This run uses the ASAP7 PDK with modified .lib files. The gates' delay, capacitance and power values were changed, so the results differ from those of the original ASAP7. The other PDK files (.lef, .gds, wire RC) are unchanged.

**src/rtl/cc_pkg.sv**
```systemverilog
// Shared cache-controller constants and types for the lookup dispatch path.
package cc_pkg;
   localparam int CC_LINE_W     = 512;
   localparam int CC_OFFSET_W   = 6;
   localparam int CC_HIT_DATA_W = CC_OFFSET_W + CC_LINE_W;

   localparam logic [1:0] AXI_BURST_WRAP = 2'b10;
   localparam logic [3:0] CC_ARLEN       = 4'd7;
   localparam logic [2:0] CC_ARSIZE      = 3'd3;

   typedef enum logic {
      CC_IDLE,
      CC_AR_WAIT
   } cc_disp_state_t;
endpackage

```
**src/rtl/cc_outstanding_counter.sv**
```systemverilog
// Saturating up/down count of misses in flight, with a below-limit flag.
module cc_outstanding_counter #(
   parameter int MAX_OUTSTANDING = 8
) (
   input  logic       clk,
   input  logic       rst,
   input  logic       inc_i,
   input  logic       dec_i,
   output logic [3:0] count_o,
   output logic       below_limit_o
);
   logic [3:0] count_q, count_d;

   // A simultaneous issue and retire leaves the count unchanged.
   always_comb begin
      count_d = count_q;
      if (inc_i && !dec_i && (count_q < 4'(MAX_OUTSTANDING)))
         count_d = count_q + 4'd1;
      else if (dec_i && !inc_i && (count_q != 4'd0))
         count_d = count_q - 4'd1;
   end

   always_ff @(posedge clk or posedge rst) begin
      if (rst) count_q <= 4'd0;
      else     count_q <= count_d;
   end

   assign count_o       = count_q;
   assign below_limit_o = (count_q < 4'(MAX_OUTSTANDING));

   // A last R beat with nothing outstanding means the memory side is confused.
   assert property (@(posedge clk) disable iff (rst) dec_i |-> (count_q != 4'd0));
endmodule

```
**src/rtl/cc_lookup_dispatch_unit.sv**
```systemverilog
// Routes tag-lookup results: flag for every result, line data for hits, wrap burst for misses.
module cc_lookup_dispatch_unit
   import cc_pkg::*;
#(
   parameter int MAX_OUTSTANDING = 8,
   parameter int ADDR_W          = 32
) (
   input  logic                     clk,
   input  logic                     rst,
   input  logic                     lookup_valid_i,
   output logic                     lookup_ready_o,
   input  logic                     lookup_hit_i,
   input  logic [ADDR_W-1:0]        lookup_addr_i,
   input  logic [CC_LINE_W-1:0]     lookup_data_i,
   input  logic                     hit_flag_fifo_afull_i,
   output logic                     hit_flag_fifo_wren_o,
   output logic                     hit_flag_fifo_wdata_o,
   input  logic                     hit_data_fifo_afull_i,
   output logic                     hit_data_fifo_wren_o,
   output logic [CC_HIT_DATA_W-1:0] hit_data_fifo_wdata_o,
   output logic [ADDR_W-1:0]        mem_araddr_o,
   output logic [3:0]               mem_arlen_o,
   output logic [2:0]               mem_arsize_o,
   output logic [1:0]               mem_arburst_o,
   output logic                     mem_arvalid_o,
   input  logic                     mem_arready_i,
   input  logic                     mem_rvalid_i,
   input  logic                     mem_rready_i,
   input  logic                     mem_rlast_i
);
   cc_disp_state_t    state_q, state_d;
   logic [ADDR_W-1:0] araddr_q, araddr_d;
   logic              miss_accept;
   logic              retire;
   logic              below_limit;
   logic [3:0]        outstanding;

   assign retire = mem_rvalid_i & mem_rready_i & mem_rlast_i;

   cc_outstanding_counter #(
      .MAX_OUTSTANDING(MAX_OUTSTANDING)
   ) u_outstanding (
      .clk          (clk),
      .rst          (rst),
      .inc_i        (miss_accept),
      .dec_i        (retire),
      .count_o      (outstanding),
      .below_limit_o(below_limit)
   );

   // Ready is held low during reset so no strobe can escape while rst is high.
   always_comb begin
      state_d              = state_q;
      araddr_d             = araddr_q;
      lookup_ready_o       = 1'b0;
      hit_flag_fifo_wren_o = 1'b0;
      hit_data_fifo_wren_o = 1'b0;
      miss_accept          = 1'b0;
      unique case (state_q)
         CC_IDLE: begin
            lookup_ready_o = !rst && !hit_flag_fifo_afull_i &&
                             (lookup_hit_i ? !hit_data_fifo_afull_i : below_limit);
            if (lookup_valid_i && lookup_ready_o) begin
               hit_flag_fifo_wren_o = 1'b1;
               if (lookup_hit_i) begin
                  hit_data_fifo_wren_o = 1'b1;
               end else begin
                  miss_accept = 1'b1;
                  araddr_d    = {lookup_addr_i[ADDR_W-1:3], 3'b000};
                  state_d     = CC_AR_WAIT;
               end
            end
         end
         CC_AR_WAIT: begin
            if (mem_arready_i) state_d = CC_IDLE;
         end
         default: state_d = CC_IDLE;
      endcase
   end

   always_ff @(posedge clk or posedge rst) begin
      if (rst) begin
         state_q  <= CC_IDLE;
         araddr_q <= '0;
      end else begin
         state_q  <= state_d;
         araddr_q <= araddr_d;
      end
   end

   assign hit_flag_fifo_wdata_o = lookup_hit_i;
   assign hit_data_fifo_wdata_o = {lookup_addr_i[CC_OFFSET_W-1:0], lookup_data_i};
   assign mem_arvalid_o         = (state_q == CC_AR_WAIT);
   assign mem_araddr_o          = araddr_q;
   assign mem_arlen_o           = CC_ARLEN;
   assign mem_arsize_o          = CC_ARSIZE;
   assign mem_arburst_o         = AXI_BURST_WRAP;
endmodule

```
**config.mk**
```make
export PLATFORM = asap7
export DESIGN_NAME = cc_lookup_dispatch_unit
export DESIGN_NICKNAME = d
export VERILOG_FILES = /design/src/rtl/cc_pkg.sv /design/src/rtl/cc_outstanding_counter.sv /design/src/rtl/cc_lookup_dispatch_unit.sv
export SDC_FILE = /design/constraint.sdc
export NUM_CORES = 1
export LEC_CHECK = 0
export BC_NLDM_LIB_FILES = /design/modified/asap7sc7p5t_AO_RVT_FF_nldm_211120.lib /design/modified/asap7sc7p5t_INVBUF_RVT_FF_nldm_220122.lib /design/modified/asap7sc7p5t_OA_RVT_FF_nldm_211120.lib /design/modified/asap7sc7p5t_SIMPLE_RVT_FF_nldm_211120.lib /design/modified/asap7sc7p5t_SEQ_RVT_FF_nldm_220123.lib
export CORE_AREA = 3 3 35.2 35.4
export CORNER = BC
export CTS_CLUSTER_DIAMETER = 5
export CTS_CLUSTER_SIZE = 28
export DETAILED_ROUTE_END_ITERATION = 10
export DIE_AREA = 0 0 38.2 38.4
export DONT_BUFFER_PORTS = 1
export GPL_ROUTABILITY_DRIVEN = 1
export SLEW_MARGIN = 20
export SYNTH_ARGS = -nofsm -noshare
export SYNTH_HDL_FRONTEND = slang
export SYNTH_SLANG_ARGS = --single-unit
```
**constraint.sdc**
```tcl
# times in ps, capacitances in fF
create_clock -name clk -period 140 [get_ports clk]
set_clock_uncertainty 5 [all_clocks]
set_input_delay 0 -clock clk [delete_from_list [all_inputs] [get_ports clk]]
set_output_delay 0 -clock clk [all_outputs]
set_load 10 [all_outputs]
```
**asap7_excerpts/config.mk**
```make
# Excerpt of asap7/config.mk
# The design's config.mk overrides what is set with ?=.
export DONT_USE_CELLS          = *x1p*_ASAP7* *xp*_ASAP7*
export DONT_USE_CELLS          += SDF* ICG*
export MIN_ROUTING_LAYER       ?= M2
export MIN_CLK_ROUTING_LAYER   ?= M4
export MAX_ROUTING_LAYER       ?= M7
```
**asap7_excerpts/tech.lef**
```lef
# Excerpt of asap7/lef/asap7_tech_1x_201209.lef
LAYER M2
  TYPE ROUTING ;
  DIRECTION HORIZONTAL ;
  WIDTH 0.018 ;
  PITCH 0.045 0.036 ;
END M2
LAYER M3
  TYPE ROUTING ;
  DIRECTION VERTICAL ;
  PITCH 0.036 ;
  WIDTH 0.018 ;
END M3
LAYER M4
  TYPE ROUTING ;
  DIRECTION HORIZONTAL ;
  PITCH 0.048 ;
  WIDTH 0.024 ;
END M4
LAYER M5
  TYPE ROUTING ;
  DIRECTION VERTICAL ;
  PITCH 0.048 ;
  WIDTH 0.024 ;
END M5
LAYER M6
  TYPE ROUTING ;
  DIRECTION HORIZONTAL ;
  PITCH 0.064 ;
  WIDTH 0.032 ;
END M6
LAYER M7
  TYPE ROUTING ;
  DIRECTION VERTICAL ;
  PITCH 0.064 ;
  WIDTH 0.032 ;
  TYPE ROUTING ;
  DIRECTION VERTICAL ;
END M7
# Excerpt of asap7/lef/asap7sc7p5t_28_R_1x_220121a.lef
SITE asap7sc7p5t
  CLASS CORE ;
  SIZE 0.054 BY 0.270 ;
END asap7sc7p5t
```
**asap7_excerpts/setRC.tcl**
```tcl
# Excerpt of asap7/setRC.tcl
# Resistance in kohm and capacitance in fF, per um of wire. Final timing uses extracted values instead.
set_layer_rc -layer M2 -resistance 4.62311E-02 -capacitance 1.84542E-01
set_layer_rc -layer M3 -resistance 3.63251E-02 -capacitance 1.53955E-01
set_layer_rc -layer M4 -resistance 2.03083E-02 -capacitance 1.89434E-01
set_layer_rc -layer M5 -resistance 1.93005E-02 -capacitance 1.71593E-01
set_layer_rc -layer M6 -resistance 1.18619E-02 -capacitance 1.76146E-01
set_layer_rc -layer M7 -resistance 1.25311E-02 -capacitance 1.47030E-01
set_wire_rc -signal -resistance 3.23151E-02 -capacitance 1.73323E-01
set_wire_rc -clock -resistance 5.13971E-02 -capacitance 1.44549E-01
```
**asap7_excerpts/modified/cells.lib**
```liberty
/* Modified .lib (not the original ASAP7 values) */
/* An excerpt, not the whole library; the values are the modified ones that the flow read. It holds,
   for a selection of cell families, the type with the most instances after synthesis of the first
   run. It also covers part of the worst setup path after synthesis of the first run. Delay tables
   are given for some arcs of that path, cut to the rows and columns near its slews and loads. Of an
   arc's conditions, only those that set its delay on the path are kept. The other tables are
   samples, cut to their first index points. Units and nominal conditions, the same in each file,
   are given once. Everything else is left out. */
/* /design/modified/asap7sc7p5t_AO_RVT_FF_nldm_211120.lib (modified) */
library (asap7sc7p5t_AO_RVT_FF_nldm_211120) {
  delay_model : table_lookup;
  capacitive_load_unit (1,ff);
  leakage_power_unit : "1pW";
  time_unit : "1ps";
  voltage_unit : "1V";
  input_threshold_pct_fall : 50;
  input_threshold_pct_rise : 50;
  nom_voltage : 0.77;
  output_threshold_pct_fall : 50;
  output_threshold_pct_rise : 50;
  slew_lower_threshold_pct_fall : 10;
  slew_lower_threshold_pct_rise : 10;
  slew_upper_threshold_pct_fall : 90;
  slew_upper_threshold_pct_rise : 90;
  lu_table_template (delay_template_7x7_x1) {
    variable_1 : input_net_transition;
    variable_2 : total_output_net_capacitance;
  }
  cell (AO21x1_ASAP7_75t_R) {
    area : 0.08748;
    leakage_power () {
      value : 90.2166;
    }
    pin (Y) {
      direction : output;
      function : "(A1 * A2) + (B)";
      timing () {
        related_pin : "A1";
        timing_sense : positive_unate;
        timing_type : combinational;
        cell_rise (delay_template_7x7_x1) {
          index_1 ("5, 10");
          index_2 ("0.72, 1.44");
          values ( \
            "7.26024, 8.5996", \
            "7.7772, 9.11875" \
          );
        }
      }
    }
    pin (A1) {
      direction : input;
      capacitance : 0.77501;
      rise_capacitance : 0.77501;
      fall_capacitance : 0.764496;
    }
    pin (A2) {
      direction : input;
      capacitance : 0.792716;
      rise_capacitance : 0.792716;
      fall_capacitance : 0.792501;
    }
    pin (B) {
      direction : input;
      capacitance : 0.793079;
      rise_capacitance : 0.783523;
      fall_capacitance : 0.793079;
    }
  }
}
/* /design/modified/asap7sc7p5t_INVBUF_RVT_FF_nldm_220122.lib (modified) */
library (asap7sc7p5t_INVBUF_RVT_FF_nldm_211120) {
  lu_table_template (delay_template_7x7_x1) {
    variable_1 : input_net_transition;
    variable_2 : total_output_net_capacitance;
  }
  power_lut_template (power_template_7x7_x1) {
    variable_1 : input_transition_time;
    variable_2 : total_output_net_capacitance;
  }
  cell (BUFx2_ASAP7_75t_R) {
    area : 0.0729;
    leakage_power () {
      value : 123.51;
    }
    pin (Y) {
      direction : output;
      function : "A";
      timing () {
        related_pin : "A";
        timing_sense : positive_unate;
        timing_type : combinational;
        cell_rise (delay_template_7x7_x1) {
          index_1 ("5, 10, 20");
          index_2 ("2.88, 5.76, 11.52, 23.04");
          values ( \
            "7.87582, 10.0084, 14.0436, 21.9761", \
            "8.67459, 10.8085, 14.8429, 22.7733", \
            "10.0881, 12.2166, 16.2505, 24.1864" \
          );
        }
      }
      internal_power () {
        related_pin : "A";
        rise_power (power_template_7x7_x1) {
          index_1 ("5, 10");
          index_2 ("1.44, 2.88");
          values ( \
            "0.33796, 0.353383", \
            "0.327844, 0.341274" \
          );
        }
      }
    }
    pin (A) {
      direction : input;
      capacitance : 0.611665;
      rise_capacitance : 0.611665;
      fall_capacitance : 0.611308;
    }
  }
  cell (BUFx3_ASAP7_75t_R) {
    area : 0.08748;
    pin (Y) {
      direction : output;
      function : "A";
      timing () {
        related_pin : "A";
        timing_sense : positive_unate;
        timing_type : combinational;
        cell_rise (delay_template_7x7_x1) {
          index_1 ("10, 20");
          index_2 ("5.76, 11.52");
          values ( \
            "9.18549, 11.9452", \
            "10.6051, 13.3424" \
          );
        }
      }
    }
    pin (A) {
      direction : input;
      capacitance : 0.735124;
      rise_capacitance : 0.734968;
      fall_capacitance : 0.735124;
    }
  }
  cell (INVx1_ASAP7_75t_R) {
    area : 0.04374;
    leakage_power () {
      value : 34.247;
    }
    pin (Y) {
      direction : output;
      function : "!A";
      timing () {
        related_pin : "A";
        timing_sense : negative_unate;
        timing_type : combinational;
        cell_rise (delay_template_7x7_x1) {
          index_1 ("5, 10");
          index_2 ("23.04, 46.08");
          values ( \
            "32.543, 63.2691", \
            "33.3444, 64.1157" \
          );
        }
      }
    }
    pin (A) {
      direction : input;
      capacitance : 0.875156;
      rise_capacitance : 0.875108;
      fall_capacitance : 0.875156;
    }
  }
}
/* /design/modified/asap7sc7p5t_OA_RVT_FF_nldm_211120.lib (modified) */
library (asap7sc7p5t_OA_RVT_FF_nldm_211120) {
  lu_table_template (delay_template_7x7_x1) {
    variable_1 : input_net_transition;
    variable_2 : total_output_net_capacitance;
  }
  power_lut_template (power_template_7x7_x1) {
    variable_1 : input_transition_time;
    variable_2 : total_output_net_capacitance;
  }
  cell (OA21x2_ASAP7_75t_R) {
    area : 0.10206;
    leakage_power () {
      value : 86.4269;
    }
    pin (Y) {
      direction : output;
      function : "(A1 * B) + (A2 * B)";
      timing () {
        related_pin : "B";
        timing_sense : positive_unate;
        timing_type : combinational;
        when : "(A1 * !A2)";
        cell_rise (delay_template_7x7_x1) {
          index_1 ("5, 10");
          index_2 ("1.44, 2.88, 5.76");
          values ( \
            "8.43471, 9.76118, 12.0381", \
            "8.91212, 10.2378, 12.5148" \
          );
        }
      }
      internal_power () {
        related_pin : "B";
        when : "(!A1 * A2)";
        rise_power (power_template_7x7_x1) {
          index_1 ("5, 10");
          index_2 ("1.44, 2.88, 5.76");
          values ( \
            "0.245421, 0.256779, 0.269435", \
            "0.238752, 0.249356, 0.262685" \
          );
        }
      }
    }
    pin (A1) {
      direction : input;
      capacitance : 0.816231;
      rise_capacitance : 0.805358;
      fall_capacitance : 0.816231;
    }
    pin (A2) {
      direction : input;
      capacitance : 0.856007;
      rise_capacitance : 0.856007;
      fall_capacitance : 0.855916;
    }
    pin (B) {
      direction : input;
      capacitance : 0.839944;
      rise_capacitance : 0.839944;
      fall_capacitance : 0.830613;
    }
  }
}
/* /design/modified/asap7sc7p5t_SIMPLE_RVT_FF_nldm_211120.lib (modified) */
library (asap7sc7p5t_SIMPLE_RVT_FF_nldm_250407) {
  lu_table_template (delay_template_7x7) {
    variable_1 : input_net_transition;
    variable_2 : total_output_net_capacitance;
  }
  cell (AND3x1_ASAP7_75t_R) {
    area : 0.08748;
    cell_leakage_power : 54.1651;
    leakage_power () {
      value : 54.1651;
    }
    pin (Y) {
      direction : output;
      function : "(A * B * C)";
      timing () {
        related_pin : "B";
        timing_sense : positive_unate;
        timing_type : combinational;
        cell_rise (delay_template_7x7) {
          index_1 ("80, 160, 320");
          index_2 ("2.88, 5.76");
          values ( \
            "22.8296, 28.3944", \
            "26.845, 32.4403", \
            "32.4943, 38.3015" \
          );
        }
      }
    }
    pin (A) {
      direction : input;
      capacitance : 0.581457;
      rise_capacitance : 0.580656;
      fall_capacitance : 0.581457;
    }
    pin (B) {
      direction : input;
      capacitance : 0.545078;
      rise_capacitance : 0.545078;
      fall_capacitance : 0.535136;
    }
    pin (C) {
      direction : input;
      capacitance : 0.574421;
      rise_capacitance : 0.574421;
      fall_capacitance : 0.563795;
    }
  }
  cell (NAND2x1_ASAP7_75t_R) {
    area : 0.08748;
    cell_leakage_power : 88.3576;
    leakage_power () {
      value : 88.3576;
    }
    pin (Y) {
      direction : output;
      function : "(!A) + (!B)";
      timing () {
        related_pin : "A";
        timing_sense : negative_unate;
        timing_type : combinational;
        cell_rise (delay_template_7x7) {
          index_1 ("5, 10");
          index_2 ("0.72, 1.44");
          values ( \
            "6.2815, 7.90333", \
            "7.60912, 9.24064" \
          );
        }
      }
    }
    pin (A) {
      direction : input;
      capacitance : 1.15451;
      rise_capacitance : 1.15451;
      fall_capacitance : 1.11848;
    }
    pin (B) {
      direction : input;
      capacitance : 1.15619;
      rise_capacitance : 1.15447;
      fall_capacitance : 1.15619;
    }
  }
  cell (NOR2x1_ASAP7_75t_R) {
    area : 0.08748;
    cell_leakage_power : 60.5522;
    leakage_power () {
      value : 60.5522;
    }
    pin (Y) {
      direction : output;
      function : "(!A * !B)";
      timing () {
        related_pin : "A";
        timing_sense : negative_unate;
        timing_type : combinational;
        cell_rise (delay_template_7x7) {
          index_1 ("5, 10");
          index_2 ("0.72, 1.44, 2.88");
          values ( \
            "4.05001, 5.1776, 7.38302", \
            "4.77748, 5.94106, 8.15752" \
          );
        }
      }
    }
    pin (A) {
      direction : input;
      capacitance : 0.980496;
      rise_capacitance : 0.947475;
      fall_capacitance : 0.980496;
    }
    pin (B) {
      direction : input;
      capacitance : 0.993771;
      rise_capacitance : 0.993771;
      fall_capacitance : 0.992007;
    }
  }
  cell (OR3x2_ASAP7_75t_R) {
    area : 0.10206;
    cell_leakage_power : 85.763;
    leakage_power () {
      value : 85.763;
    }
    pin (Y) {
      direction : output;
      function : "(A) + (B) + (C)";
      timing () {
        related_pin : "A";
        timing_sense : positive_unate;
        timing_type : combinational;
        cell_rise (delay_template_7x7) {
          index_1 ("5, 10");
          index_2 ("1.44, 2.88, 5.76");
          values ( \
            "8.21548, 9.80091, 12.6613", \
            "9.3059, 10.8897, 13.7566" \
          );
        }
      }
    }
    pin (A) {
      direction : input;
      capacitance : 0.877125;
      rise_capacitance : 0.877125;
      fall_capacitance : 0.875738;
    }
    pin (B) {
      direction : input;
      capacitance : 0.8216;
      rise_capacitance : 0.805731;
      fall_capacitance : 0.8216;
    }
    pin (C) {
      direction : input;
      capacitance : 0.862167;
      rise_capacitance : 0.844693;
      fall_capacitance : 0.862167;
    }
  }
  cell (TIEHIx1_ASAP7_75t_R) {
    area : 0.04374;
    cell_leakage_power : 0.821604;
    leakage_power () {
      value : 0.821604;
    }
    pin (H) {
      direction : output;
      function : "1";
    }
  }
}
/* /design/modified/asap7sc7p5t_SEQ_RVT_FF_nldm_220123.lib (modified) */
library (asap7sc7p5t_SEQ_RVT_FF_nldm_220123) {
  lu_table_template (delay_template_7x7) {
    variable_1 : input_net_transition;
    variable_2 : total_output_net_capacitance;
  }
  power_lut_template (passive_power_template_7x1) {
    variable_1 : input_transition_time;
  }
  cell (DFFASRHQNx1_ASAP7_75t_R) {
    area : 0.37908;
    leakage_power () {
      value : 200.205;
    }
    pin (QN) {
      direction : output;
      function : "IQN";
      timing () {
        related_pin : "CLK";
        timing_sense : non_unate;
        timing_type : rising_edge;
        cell_rise (delay_template_7x7) {
          index_1 ("5, 10, 20");
          index_2 ("0.72, 1.44");
          values ( \
            "31.7718, 34.8092", \
            "33.0747, 36.1209", \
            "35.4034, 38.4499" \
          );
        }
      }
    }
    pin (CLK) {
      direction : input;
      capacitance : 0.654098;
      rise_capacitance : 0.654098;
      fall_capacitance : 0.653845;
      internal_power () {
        when : "(!D * !RESETN * !SETN * !QN)";
        rise_power (passive_power_template_7x1) {
          index_1 ("5, 10, 20");
          values ( \
            "0.672345, 0.662617, 0.653194" \
          );
        }
      }
    }
    pin (D) {
      direction : input;
      capacitance : 0.810458;
      rise_capacitance : 0.810458;
      fall_capacitance : 0.806664;
    }
    pin (RESETN) {
      direction : input;
      capacitance : 1.04378;
      rise_capacitance : 1.04378;
      fall_capacitance : 1.04039;
    }
    pin (SETN) {
      direction : input;
      capacitance : 1.5138;
      rise_capacitance : 1.51074;
      fall_capacitance : 1.5138;
    }
    ff (IQN,IQNN) {
      clear : "!SETN";
      clocked_on : "CLK";
      next_state : "!D";
      preset : "!RESETN";
    }
  }
}
```
# results with the modified .lib
# The excerpt's cells in the synthesized netlist of the first run
[synth_cells_by_type] lib_cell="BUFx2" n=542 total_area_um2=39.512
[synth_cells_by_type] lib_cell="INVx1" n=36 total_area_um2=1.575
[synth_cells_by_type] lib_cell="DFFASRHQNx1" n=34 total_area_um2=12.889
[synth_cells_by_type] lib_cell="OA21x2" n=30 total_area_um2=3.062
[synth_cells_by_type] lib_cell="AO21x1" n=29 total_area_um2=2.537
[synth_cells_by_type] lib_cell="AND3x1" n=6 total_area_um2=0.525
[synth_cells_by_type] lib_cell="NAND2x1" n=3 total_area_um2=0.262
[synth_cells_by_type] lib_cell="OR3x2" n=2 total_area_um2=0.204
[synth_cells_by_type] lib_cell="BUFx3" n=1 total_area_um2=0.087
[synth_cells_by_type] lib_cell="NOR2x1" n=1 total_area_um2=0.087
[synth_cells_by_type] lib_cell="TIEHIx1" n=1 total_area_um2=0.044
[synth_cells_by_type] lib_cell="types not in the excerpt (17)" n=23 total_area_um2=2.639
[synth_cells_by_type] lib_cell="all cells" n=708 total_area_um2=63.423

# Slew, load and delay along the worst setup path after synthesis of the first run
# OpenSTA, ideal clock, no wires.
[synth_launch] path_type="input-to-reg" port_arrival_ps=0.0
[synth_arcs] lib_cell="INVx1" pins="A->Y" edges="fall->rise" in_slew_ps=0.0 fanout=35 output_load_fF=36.03 arc_delay_ps=49.0 t_out_ps=49.0
[synth_arcs] lib_cell="AND3x1" pins="B->Y" edges="rise->rise" in_slew_ps=109.4 fanout=4 output_load_fF=2.95 arc_delay_ps=24.4 t_out_ps=73.5
[synth_arcs] lib_cell="BUFx2" pins="A->Y" edges="rise->rise" in_slew_ps=15.9 fanout=10 output_load_fF=7.71 arc_delay_ps=13.0 t_out_ps=86.5
[synth_arcs] lib_cell="BUFx3" pins="A->Y" edges="rise->rise" in_slew_ps=13.4 fanout=10 output_load_fF=7.75 arc_delay_ps=10.6 t_out_ps=97.1
[synth_arcs] lib_cell="AO21x1" pins="A1->Y" edges="rise->rise" in_slew_ps=9.7 fanout=1 output_load_fF=0.84 arc_delay_ps=8.0 t_out_ps=105.1
[synth_arcs] lib_cell="OA21x2" pins="B->Y" edges="rise->rise" in_slew_ps=5.1 fanout=1 output_load_fF=0.81 arc_delay_ps=7.9 t_out_ps=112.9
[synth_path_end] t_arrival_ps=112.9 required_ps=122.6 slack_ps=9.7

# results with the modified .lib
==> run_results.csv, run 1 <==
group,metric,value,unit
status,status,"finished, violations left",
status,violations,"negative hold slack",
grt,grt_max_degree,35,
grt,grt_util_all_layers,0.07761,
clocking,clk-insertion-delay-late,22,ps
setup_path,crit_fanout,22,
layout,diodes,0,
power_and_ir_drop,power,4.274,mW
synthesis,ys_types,28,
layout,layout-drive-gt1-share,0.6416,
clocking,cts_tree,"done",
hold_path,hp-class,"in2reg",
synthesis,synth_comb_area_leader,"buffers and inverters",
setup_path,critPathRequiredTime,145,ps
floorplanning,io_pins,1118,
clocking,clock_sinks,34,
detailed_routing,vias,4374,
synthesis,synthAdderAreaFrac,0,
synthesis,synth-compound-area-share,0.1175,
place,place_area,35.78,um^2
layout,layout_commonest_cell,"BUFx2",
setup_path,crit_path_start,"u_outstanding.count_o[3]$_DFFE_PP0P_",
setup_path,cp.arrival,144,ps
floorplanning,start_util,0.06144,
setup_path,slowest_delay,42,ps
power_and_ir_drop,p_per_area,78850,nW/um^2
detailed_routing,via_per_inst,5.725,
sta,period_share,0.9877,
detailed_routing,wl_per_cell,13.40,um
sta,setup_viol,0,
setup_path,crit_type,"reg2reg",
layout,multiInputGateArea,9.113,um^2
detailed_routing,ant_nets,0,
clocking,postCtsSetupBuffers,0,
detailed_routing,drt_iter0_drc,88,
sta,rsz0062_at_grt,"no",
floorplanning,die_area,1467,um^2
layout,final_area,54.21,um^2
synthesis,netlist_area,63.42,um^2
clocking,cts-buffers-inserted,5,
setup_path,worstPathCellList,"AND3x1 -> BUFx3 -> AO21x1 -> OA21x2 -> BUFx2",
synthesis,syn-instance-count,708,
power_and_ir_drop,vdd_drop_max,8.423,mV
synthesis,yosys_warnings,1,
synthesis,ys_seq_area_frac,0.2032,
setup_path,crit_slowest_cell,"DFFASRHQNx1",
clocking,htreeDepth,2,
layout,regArea,12.89,um^2
clocking,path_clk_slew,10,ps
floorplanning,coreArea,1032,um^2
hold_path,hp-start,"lookup_addr_i[16]",
detailed_routing,drt_wl_total,10240,um
setup_path,cp-start-kind,"register",
layout,final_cell_mix,"BUFx2 (235), TIEHIx1 (40), INVx1 (36)",
place,hpwl,9304,um
synthesis,synth-simple-area-share,0.02437,
synthesis,syn_area_per_cell,0.08958,um^2
detailed_routing,drt_first_pass_iters,4,
flow_run,cap_viol_max_count,0,
sta,period_needed,138.3,ps
setup_path,reg2reg_from,"u_outstanding.count_o[3]$_DFFE_PP0P_",
clocking,clockRootBuffer,"BUFx8",
sta,hold_violations,420,
clocking,clock_path_buffers,2,
synthesis,synthXorXnorAreaFrac,0,
power_and_ir_drop,leakage,28.47,nW
place,numPortBuffers,0,
floorplanning,fp.dieH,38.40,um
layout,syn_to_final_growth,-14.53,%
sta,worst_pin_slew,99.11,ps
grt,gr-total-overflow,0,
sta,max_freq,7232,MHz
grt,grt_pass1_vias,3280,
layout,final_nets,1019,
place,gp_congestion,0.5373,
floorplanning,num_rows,119,
grt,grt_pass1_wl,10720,um
sta,drv_slew,0,
setup_path,end_kind,"register",
layout,n_fill_cell,3754,
floorplanning,die_w,38.20,um
sta,fin_setup_tns,0,ps
detailed_routing,drc,0,
sta,relSlewSlack,0.6903,
sta,whs,-11.99,ps
synthesis,synth-seq-cells,34,
==> layer usage <==
metal	track usage	up-vias	share of wire	wire (um)
M3	0.03145	628	0.11	1098
M1	-	1101	-	-
M4	0.1818	815	0.41	4150
M5	0.1850	136	0.40	4057
M2	0.02610	1676	0.068	698
M6	0.01739	18	0.023	233
M7	0	-	0.000098	1
==> final cells by class <==
cell class,instances,share of cell area
inverters,38,0.03147
multi-input cells,90,0.1681
tie cells,46,0.03712
clock buffers,5,0.01614
flip-flops and latches,34,0.2378
clock inverters,3,0.004572
repair buffers,250,0.3445
well taps,298,0.1603
==> report_power, final <==
group          switching (mW)  internal, mW  leakage [nW]  total, mW
Combinational            1.34          1.05          22.9       2.39
Clock                   0.220         0.270          1.27      0.490
Sequential             0.0821          1.31          4.28       1.39
Total                    1.64          2.63          28.5       4.27
==> worst paths after layout <==
kind                                                        end  slack (ps)  depth (start not counted)
max                                mem_araddr_o[29]$_DFFE_PP0P_           2                          5
min                                mem_araddr_o[16]$_DFFE_PP0P_         -12                          4
max reg2reg                        mem_araddr_o[29]$_DFFE_PP0P_           2                          5
min reg2reg                u_outstanding.count_o[0]$_DFFE_PP0P_          36                          2
max in group asynchronous          mem_araddr_o[26]$_DFFE_PP0P_          95                          6
min in group asynchronous               mem_arvalid_o$_DFF_PP0_           9                          6
==> sequential cells by signal, indices dropped and copies added (netlist names) <==
name                   flops
mem_arvalid_o              1
u_outstanding.count_o      4
mem_araddr_o              29
==> logic make-up after synthesis <==
| kind of cell | count (synthesis) |
|---|---|
| other | 2 |
| buffers and inverters | 582 |
| AOI/OAI and AO/OA | 73 |
| and+or+nand+nor | 17 |
| DFF | 34 |
==> what timing repair did <==
item / 4_1_cts / 5_1_grt
gates resized for setup: 6 / 0
hold buffers: 107 / 128
setup endpoints to repair: 2 / 0
hold endpoints to repair: 338 / 421
==> critical path, delay by kind of cell (launching register included) <==
| family | cells | cell delay (ps) |
|---|---|---|
| AO/OA/AOI/OAI | 2 | 21 |
| buffers and inverters | 2 | 18 |
| flip-flops | 1 | 42 |
| AND/OR/NAND/NOR | 1 | 19 |
==> through the flow <==
step	hold WS (ps)	std cells	worst slack (ps)	utilization
after floorplan	-10.52	752	9.675	-
after global placement	-7.953	521	15.13	0.03466
after detailed placement	-8.399	521	14.59	0.03466
after CTS	-29.30	636	0.3968	0.04347
after global routing	-15.39	764	0.9128	0.05251
final	-11.99	764	1.726	0.05251
==> Yosys cell counts <==
master	n	area (um^2)
INVx2	1	0.05832
AO21x2	1	0.1021
AOI221x1	1	0.2041
OA21x2	30	3.062
TIELOx1	1	0.04374
AND3x1	6	0.5249
OR2x2	1	0.08748
AOI21x1	1	0.1166
AO21x1	29	2.537
BUFx3	1	0.08748
AO221x1	1	0.1458
OR3x2	2	0.2041
INVx1	36	1.575
DFFASRHQNx1	34	12.89
AOI211x1	1	0.1750
AND2x2	1	0.08748
AND4x1	1	0.1021
NAND2x1	3	0.2624
OA22x2	2	0.2916
TIEHIx1	1	0.04374
OAI21x1	6	0.6998
BUFx2	542	39.51
OR4x1	1	0.1021
OR3x1	1	0.08748
OA211x2	1	0.1166
INVx3	1	0.07290
BUFx6f	1	0.1458
NOR2x1	1	0.08748
(Power assumes the default switching activity.)
==> inputs of run 2 (changes only) <==
==> constraint.sdc (replaced) <==
# times in ps, capacitances in fF
create_clock -name clk -period 140 [get_ports clk]
set_clock_uncertainty 5 [all_clocks]
set_input_delay 21 -clock clk [delete_from_list [all_inputs] [get_ports clk]]
set_output_delay 21 -clock clk [all_outputs]
set_load 10 [all_outputs]
# results with the modified .lib
==> run 2 against run 1 <==
The run now ends clean. Cell count down 21%. Cell area is 20% lower. Count of clock-buffer cells in the layout increased by 2. Clock power grew 4.1%. Maximum frequency increased by 0.60%. Sequential power hardly changed. Critical path depth did not move. Combinational power is 23% lower. Sequential cell count unchanged. Register-to-register slack better by 10 ps. Global-route usage shrank 0.17 points. Critical path type is now reg2out. Critical endpoint is now hit_data_fifo_wren_o. Highest routed layer unchanged.
==> run_results.csv, run 2 (synthesis results as in run 1) <==
group,metric,value,unit
layout,layout-drive-gt1-share,0.4660,
power_and_ir_drop,vdd_drop_max,10.39,mV
detailed_routing,drt_iter0_drc,95,
detailed_routing,drt_first_pass_iters,4,
detailed_routing,vias,3597,
setup_path,r2r-end,"u_outstanding.count_o[1]$_DFFE_PP0P_",
layout,final_nets,862,
floorplanning,coreArea,1032,um^2
layout,largest_reg_flops,29,
place,numPortBuffers,0,
hold_path,hp-class,"in2reg",
grt,grt_pass1_wl,10420,um
setup_path,r2r_setup_slack,12,ps
clocking,clk-insertion-delay-late,23,ps
grt,grt_max_degree,35,
status,status,"completed",
sta,relSlewSlack,0.6611,
detailed_routing,drt_wl_total,9791,um
floorplanning,die_area,1467,um^2
floorplanning,fp.dieH,38.40,um
setup_path,cp.arrival,111,ps
sta,drv_slew,0,
floorplanning,num_rows,119,
power_and_ir_drop,power,3.744,mW
sta,fin_setup_tns,0,ps
detailed_routing,drc,0,
floorplanning,die_w,38.20,um
clocking,clock_sinks,34,
sta,rsz0062_at_grt,"yes",
layout,final_cells,607,
power_and_ir_drop,p_per_area,86840,nW/um^2
place,gp_congestion,0.5433,
setup_path,reg2reg_from,"mem_arvalid_o$_DFF_PP0_",
grt,grt_pass1_vias,2950,
setup_path,end_kind,"output pin",
clocking,clock_path_buffers,2,
detailed_routing,wl_per_cell,16.13,um
layout,diodes,0,
sta,period_share,0.9818,
place,post-place-ws,16.08,ps
layout,syn_to_final_growth,-32.02,%
grt,gr-total-overflow,0,
grt,grt_util_all_layers,0.07592,
floorplanning,start_util,0.06144,
setup_path,cp-start-kind,"register",
place,hpwl,9365,um
clocking,cts-buffers-inserted,5,
flow_run,cap_viol_max_count,0,
setup_path,r2r_cells,7,
layout,utilization,0.04176,
setup_path,crit_type,"reg2out",
setup_path,timing.critical_path.to,"hit_data_fifo_wren_o",
sta,worst_pin_slew,108.4,ps
sta,setup_viol,0,
detailed_routing,via_per_inst,5.926,
sta,hold_violations,0,
layout,layout_commonest_cell,"BUFx2",
setup_path,crit_path_start,"mem_arvalid_o$_DFF_PP0_",
sta,period_needed,137.4,ps
sta,fin_ws,2.553,ps
clocking,cts_tree,"done",
power_and_ir_drop,leakage,19.28,nW
clocking,htreeDepth,2,
clocking,clockRootBuffer,"BUFx8",
clocking,path_clk_slew,12,ps
layout,final_cell_mix,"BUFx2 (74), TIEHIx1 (40), INVx1 (35)",
floorplanning,io_pins,1118,
detailed_routing,ant_nets,0,
place,placed_cells,523,
setup_path,crit_fanout,3,
sta,max_freq,7276,MHz
setup_path,critPathRequiredTime,114,ps
## run 2: cell count changes in the layout (fill, tap and decap cells not counted), sizes merged
cell,delta
BUF,-155
INV,-2
## run 2: worst max-delay path, cell delays in order (launching register included)
cell and delay [ps]:
DFFASRHQNx1 34, BUFx3 8, AND3x4 10, OA211x2 16, AND3x4 11, BUFx6f 7
## run 2: layout make-up
type	count	area, um^2
Inverter	38	1.735
Tie cell	46	2.012
Clock buffer	7	1.123
Multi-Input combinational cell	90	9.229
Clock inverter	1	0.05832
Sequential cell	34	12.89
Tap cell	298	8.690
Fill cell	3659	989.2
Timing Repair Buffer	93	7.377
## run 2: worst min-delay path by stage
stage	start	end	slack, ps	depth (start not counted)
6_report	lookup_addr_i[27]	mem_araddr_o[27]$_DFFE_PP0P_	3	3
5_1_grt	lookup_addr_i[10]	mem_araddr_o[10]$_DFFE_PP0P_	1	3
4_1_cts	lookup_addr_i[21]	mem_araddr_o[21]$_DFFE_PP0P_	0.06	3
3_5_place_dp	mem_arready_i	mem_arvalid_o$_DFF_PP0_	11	1
3_3_place_gp	mem_arready_i	mem_arvalid_o$_DFF_PP0_	11	1
2_1_floorplan	mem_arready_i	mem_arvalid_o$_DFF_PP0_	10	1
## run 2: repair_timing
| action | CTS | global route |
|---|---|---|
| setup endpoints to repair | 3 | 1 |
| gates cloned | 0 | 0 |
| hold buffers | 74 | 0 |
| resized for setup | 2 | 2 |
| setup buffers | 2 | 0 |
| hold endpoints to repair | 44 | 0 |
| pin swaps | 0 | 2 |
## run 2: metrics by stage
step / area (um^2) / hold WS, ps
3_3_place_gp: 36.11 / 11.04
3_5_place_dp: 36.11 / 10.84
2_1_floorplan: 65.39 / 10.48
4_1_cts: 42.98 / 0.05850
5_1_grt: 43.11 / 1.114
6_report: 43.11 / 2.944
## run 2: power by group
group	internal, mW	total [mW]	switching, mW
logic	0.734	1.84	1.11
registers	1.31	1.39	0.0838
clock network	0.312	0.510	0.198
total	2.36	3.74	1.39
## run 2: per-layer routing
| metal | track usage | up-vias | routed length, um | part of all wire |
|---|---|---|---|---|
| M7 | 0.0003392 | - | 6 | 0.00061 |
| M6 | 0.01519 | 12 | 231 | 0.024 |
| M5 | 0.1801 | 186 | 3970 | 0.41 |
| M4 | 0.1822 | 815 | 4099 | 0.42 |
| M3 | 0.02916 | 491 | 885 | 0.090 |
| M2 | 0.02507 | 1306 | 597 | 0.061 |
| M1 | - | 787 | - | - |
==> inputs of run 3 (changes only) <==
PLACE_DENSITY = 0.3   (was default)
# results with the modified .lib
==> run 3 against run 2 <==
Cell area is 2.5% higher. Critical endpoint unchanged. Global-route usage is 2.1 points lower. First-iteration DRC count down 11%. Largest power group unchanged.
==> run_results.csv, run 3 (synthesis results as in run 1) <==
group,metric,value,unit
layout,n_fill_cell,3735,
flow_run,cap_viol_max_count,0,
layout,syn_to_final_growth,-30.34,%
sta,worst_pin_slew,83.69,ps
detailed_routing,vias,3585,
layout,final_cells,625,
setup_path,crit_type,"reg2out",
clocking,clock_sinks,34,
place,gp_congestion,0.5278,
grt,m3_usage,0.02643,
place,hpwl,6620,um
power_and_ir_drop,power,3.726,mW
sta,relSlewSlack,0.7385,
layout,utilization,0.04279,
detailed_routing,wl_m4,2707,um
sta,period_needed,137.9,ps
hold_path,hp-class,"in2async",
grt,grt_util_all_layers,0.05486,
setup_path,slowest_delay,37,ps
detailed_routing,drc,0,
layout,diodes,0,
clocking,htreeDepth,2,
setup_path,cp.arrival,112,ps
detailed_routing,ant_nets,0,
setup_path,crit_path_start,"mem_arvalid_o$_DFF_PP0_",
sta,period_share,0.9851,
grt,grt_max_degree,35,
floorplanning,coreArea,1032,um^2
layout,final_area,44.18,um^2
floorplanning,num_rows,119,
setup_path,timing.critical_path.to,"hit_data_fifo_wren_o",
grt,grt_use_m4,0.1195,
layout,final_nets,880,
detailed_routing,via_per_inst,5.736,
power_and_ir_drop,leakage,20.10,nW
floorplanning,io_pins,1118,
setup_path,crit_fanout,3,
clocking,path_clk_slew,8,ps
grt,grt_pass1_wl,7697,um
grt,grt_util_m2,0.02813,
clocking,clk-insertion-delay-late,22,ps
place,place_area,36.17,um^2
grt,gr-total-overflow,0,
clocking,cts_tree,"done",
place,numPortBuffers,0,
status,status,"completed",
sta,setup_viol,0,
sta,whs,5.267,ps
floorplanning,fp.dieH,38.40,um
setup_path,crit_slowest_cell,"DFFASRHQNx1",
power_and_ir_drop,vdd_drop_max,13.06,mV
grt,grt_pass1_vias,3220,
clocking,clockRootBuffer,"BUFx8",
clocking,cts-buffers-inserted,5,
sta,fin_setup_tns,0,ps
setup_path,cp-start-kind,"register",
floorplanning,start_util,0.06144,
floorplanning,die_w,38.20,um
layout,final_cell_mix,"BUFx2 (90), TIEHIx1 (40), INVx1 (35)",
detailed_routing,wl_per_cell,11.28,um
setup_path,end_kind,"output pin",
sta,drv_slew,0,
sta,max_freq,7251,MHz
grt,top_usage_layer,"M4",
detailed_routing,m3WireLength,795,um
layout,largest_reg_flops,29,
setup_path,reg2reg_from,"mem_arvalid_o$_DFF_PP0_",
layout,layout_commonest_cell,"BUFx2",
setup_path,r2r_setup_slack,13,ps
sta,fin_ws,2.087,ps
sta,hold_violations,0,
layout,layout-drive-gt1-share,0.4954,
power_and_ir_drop,p_per_area,84330,nW/um^2
detailed_routing,drt_first_pass_iters,4,
detailed_routing,drt_wl_total,7050,um
clocking,clock_path_buffers,2,
place,placed_cells,525,
place,post-place-ws,17.54,ps
setup_path,worstPathCellList,"AND3x4 -> OA211x2 -> AND3x2 -> BUFx6f",
setup_path,r2r-end,"u_outstanding.count_o[1]$_DFFE_PP0P_",
detailed_routing,wl_m2,687,um
setup_path,r2r_cells,8,
floorplanning,die_area,1467,um^2
sta,rsz0062_at_grt,"yes",
detailed_routing,drt_iter0_drc,85,
setup_path,critPathRequiredTime,114,ps
-- run 3: layout make-up --
cell class                 count  area (um^2)  area share
clock inverter                 1      0.07290    0.001650
inverter                      38        1.735     0.03927
multi-input combinational     90        9.127      0.2066
tie                           46        2.012     0.04554
sequential                    34        12.89      0.2917
tap                          298        8.690      0.1967
timing repair buffer         111        8.573      0.1941
clock buffer                   7        1.079     0.02442
-- run 3: how the worst min path moves through the flow --
stage / endpoint / depth (start not counted)
floorplan: mem_arvalid_o$_DFF_PP0_ / 1
global placement: mem_arvalid_o$_DFF_PP0_ / 1
detailed placement: mem_arvalid_o$_DFF_PP0_ / 1
CTS: mem_araddr_o[5]$_DFFE_PP0P_ / 3
global route: mem_arvalid_o$_DFF_PP0_ / 4
finish: mem_arvalid_o$_DFF_PP0_ / 4
-- run 3: metal layers --
metal / part of all wire / up-vias
M7: 0.00014 / -
M6: 0.035 / 14
M5: 0.37 / 262
M4: 0.38 / 790
M3: 0.11 / 378
M2: 0.097 / 1318
M1: - / 823
-- run 3: report_power, final --
part           total [mW]  internal, mW  switching, mW
Sequential           1.39          1.31         0.0797
Clock               0.490         0.302          0.188
Combinational        1.84         0.744           1.10
-- run 3: worst max-delay path: cells and delay by family, from the launching register on --
| family | cells | cell delay (ps) |
|---|---|---|
| AO/OA/AOI/OAI | 1 | 12 |
| buffers and inverters | 1 | 7 |
| flip-flops | 1 | 37 |
| AND/OR/NAND/NOR | 2 | 29 |
-- run 3: timing repair --
item	4_1_cts	5_1_grt
endpoints found under the setup margin	3	2
endpoints found under the hold margin	55	0
hold buffers	90	0
setup buffers	2	0
gates resized for setup	2	0
pin swaps	1	2
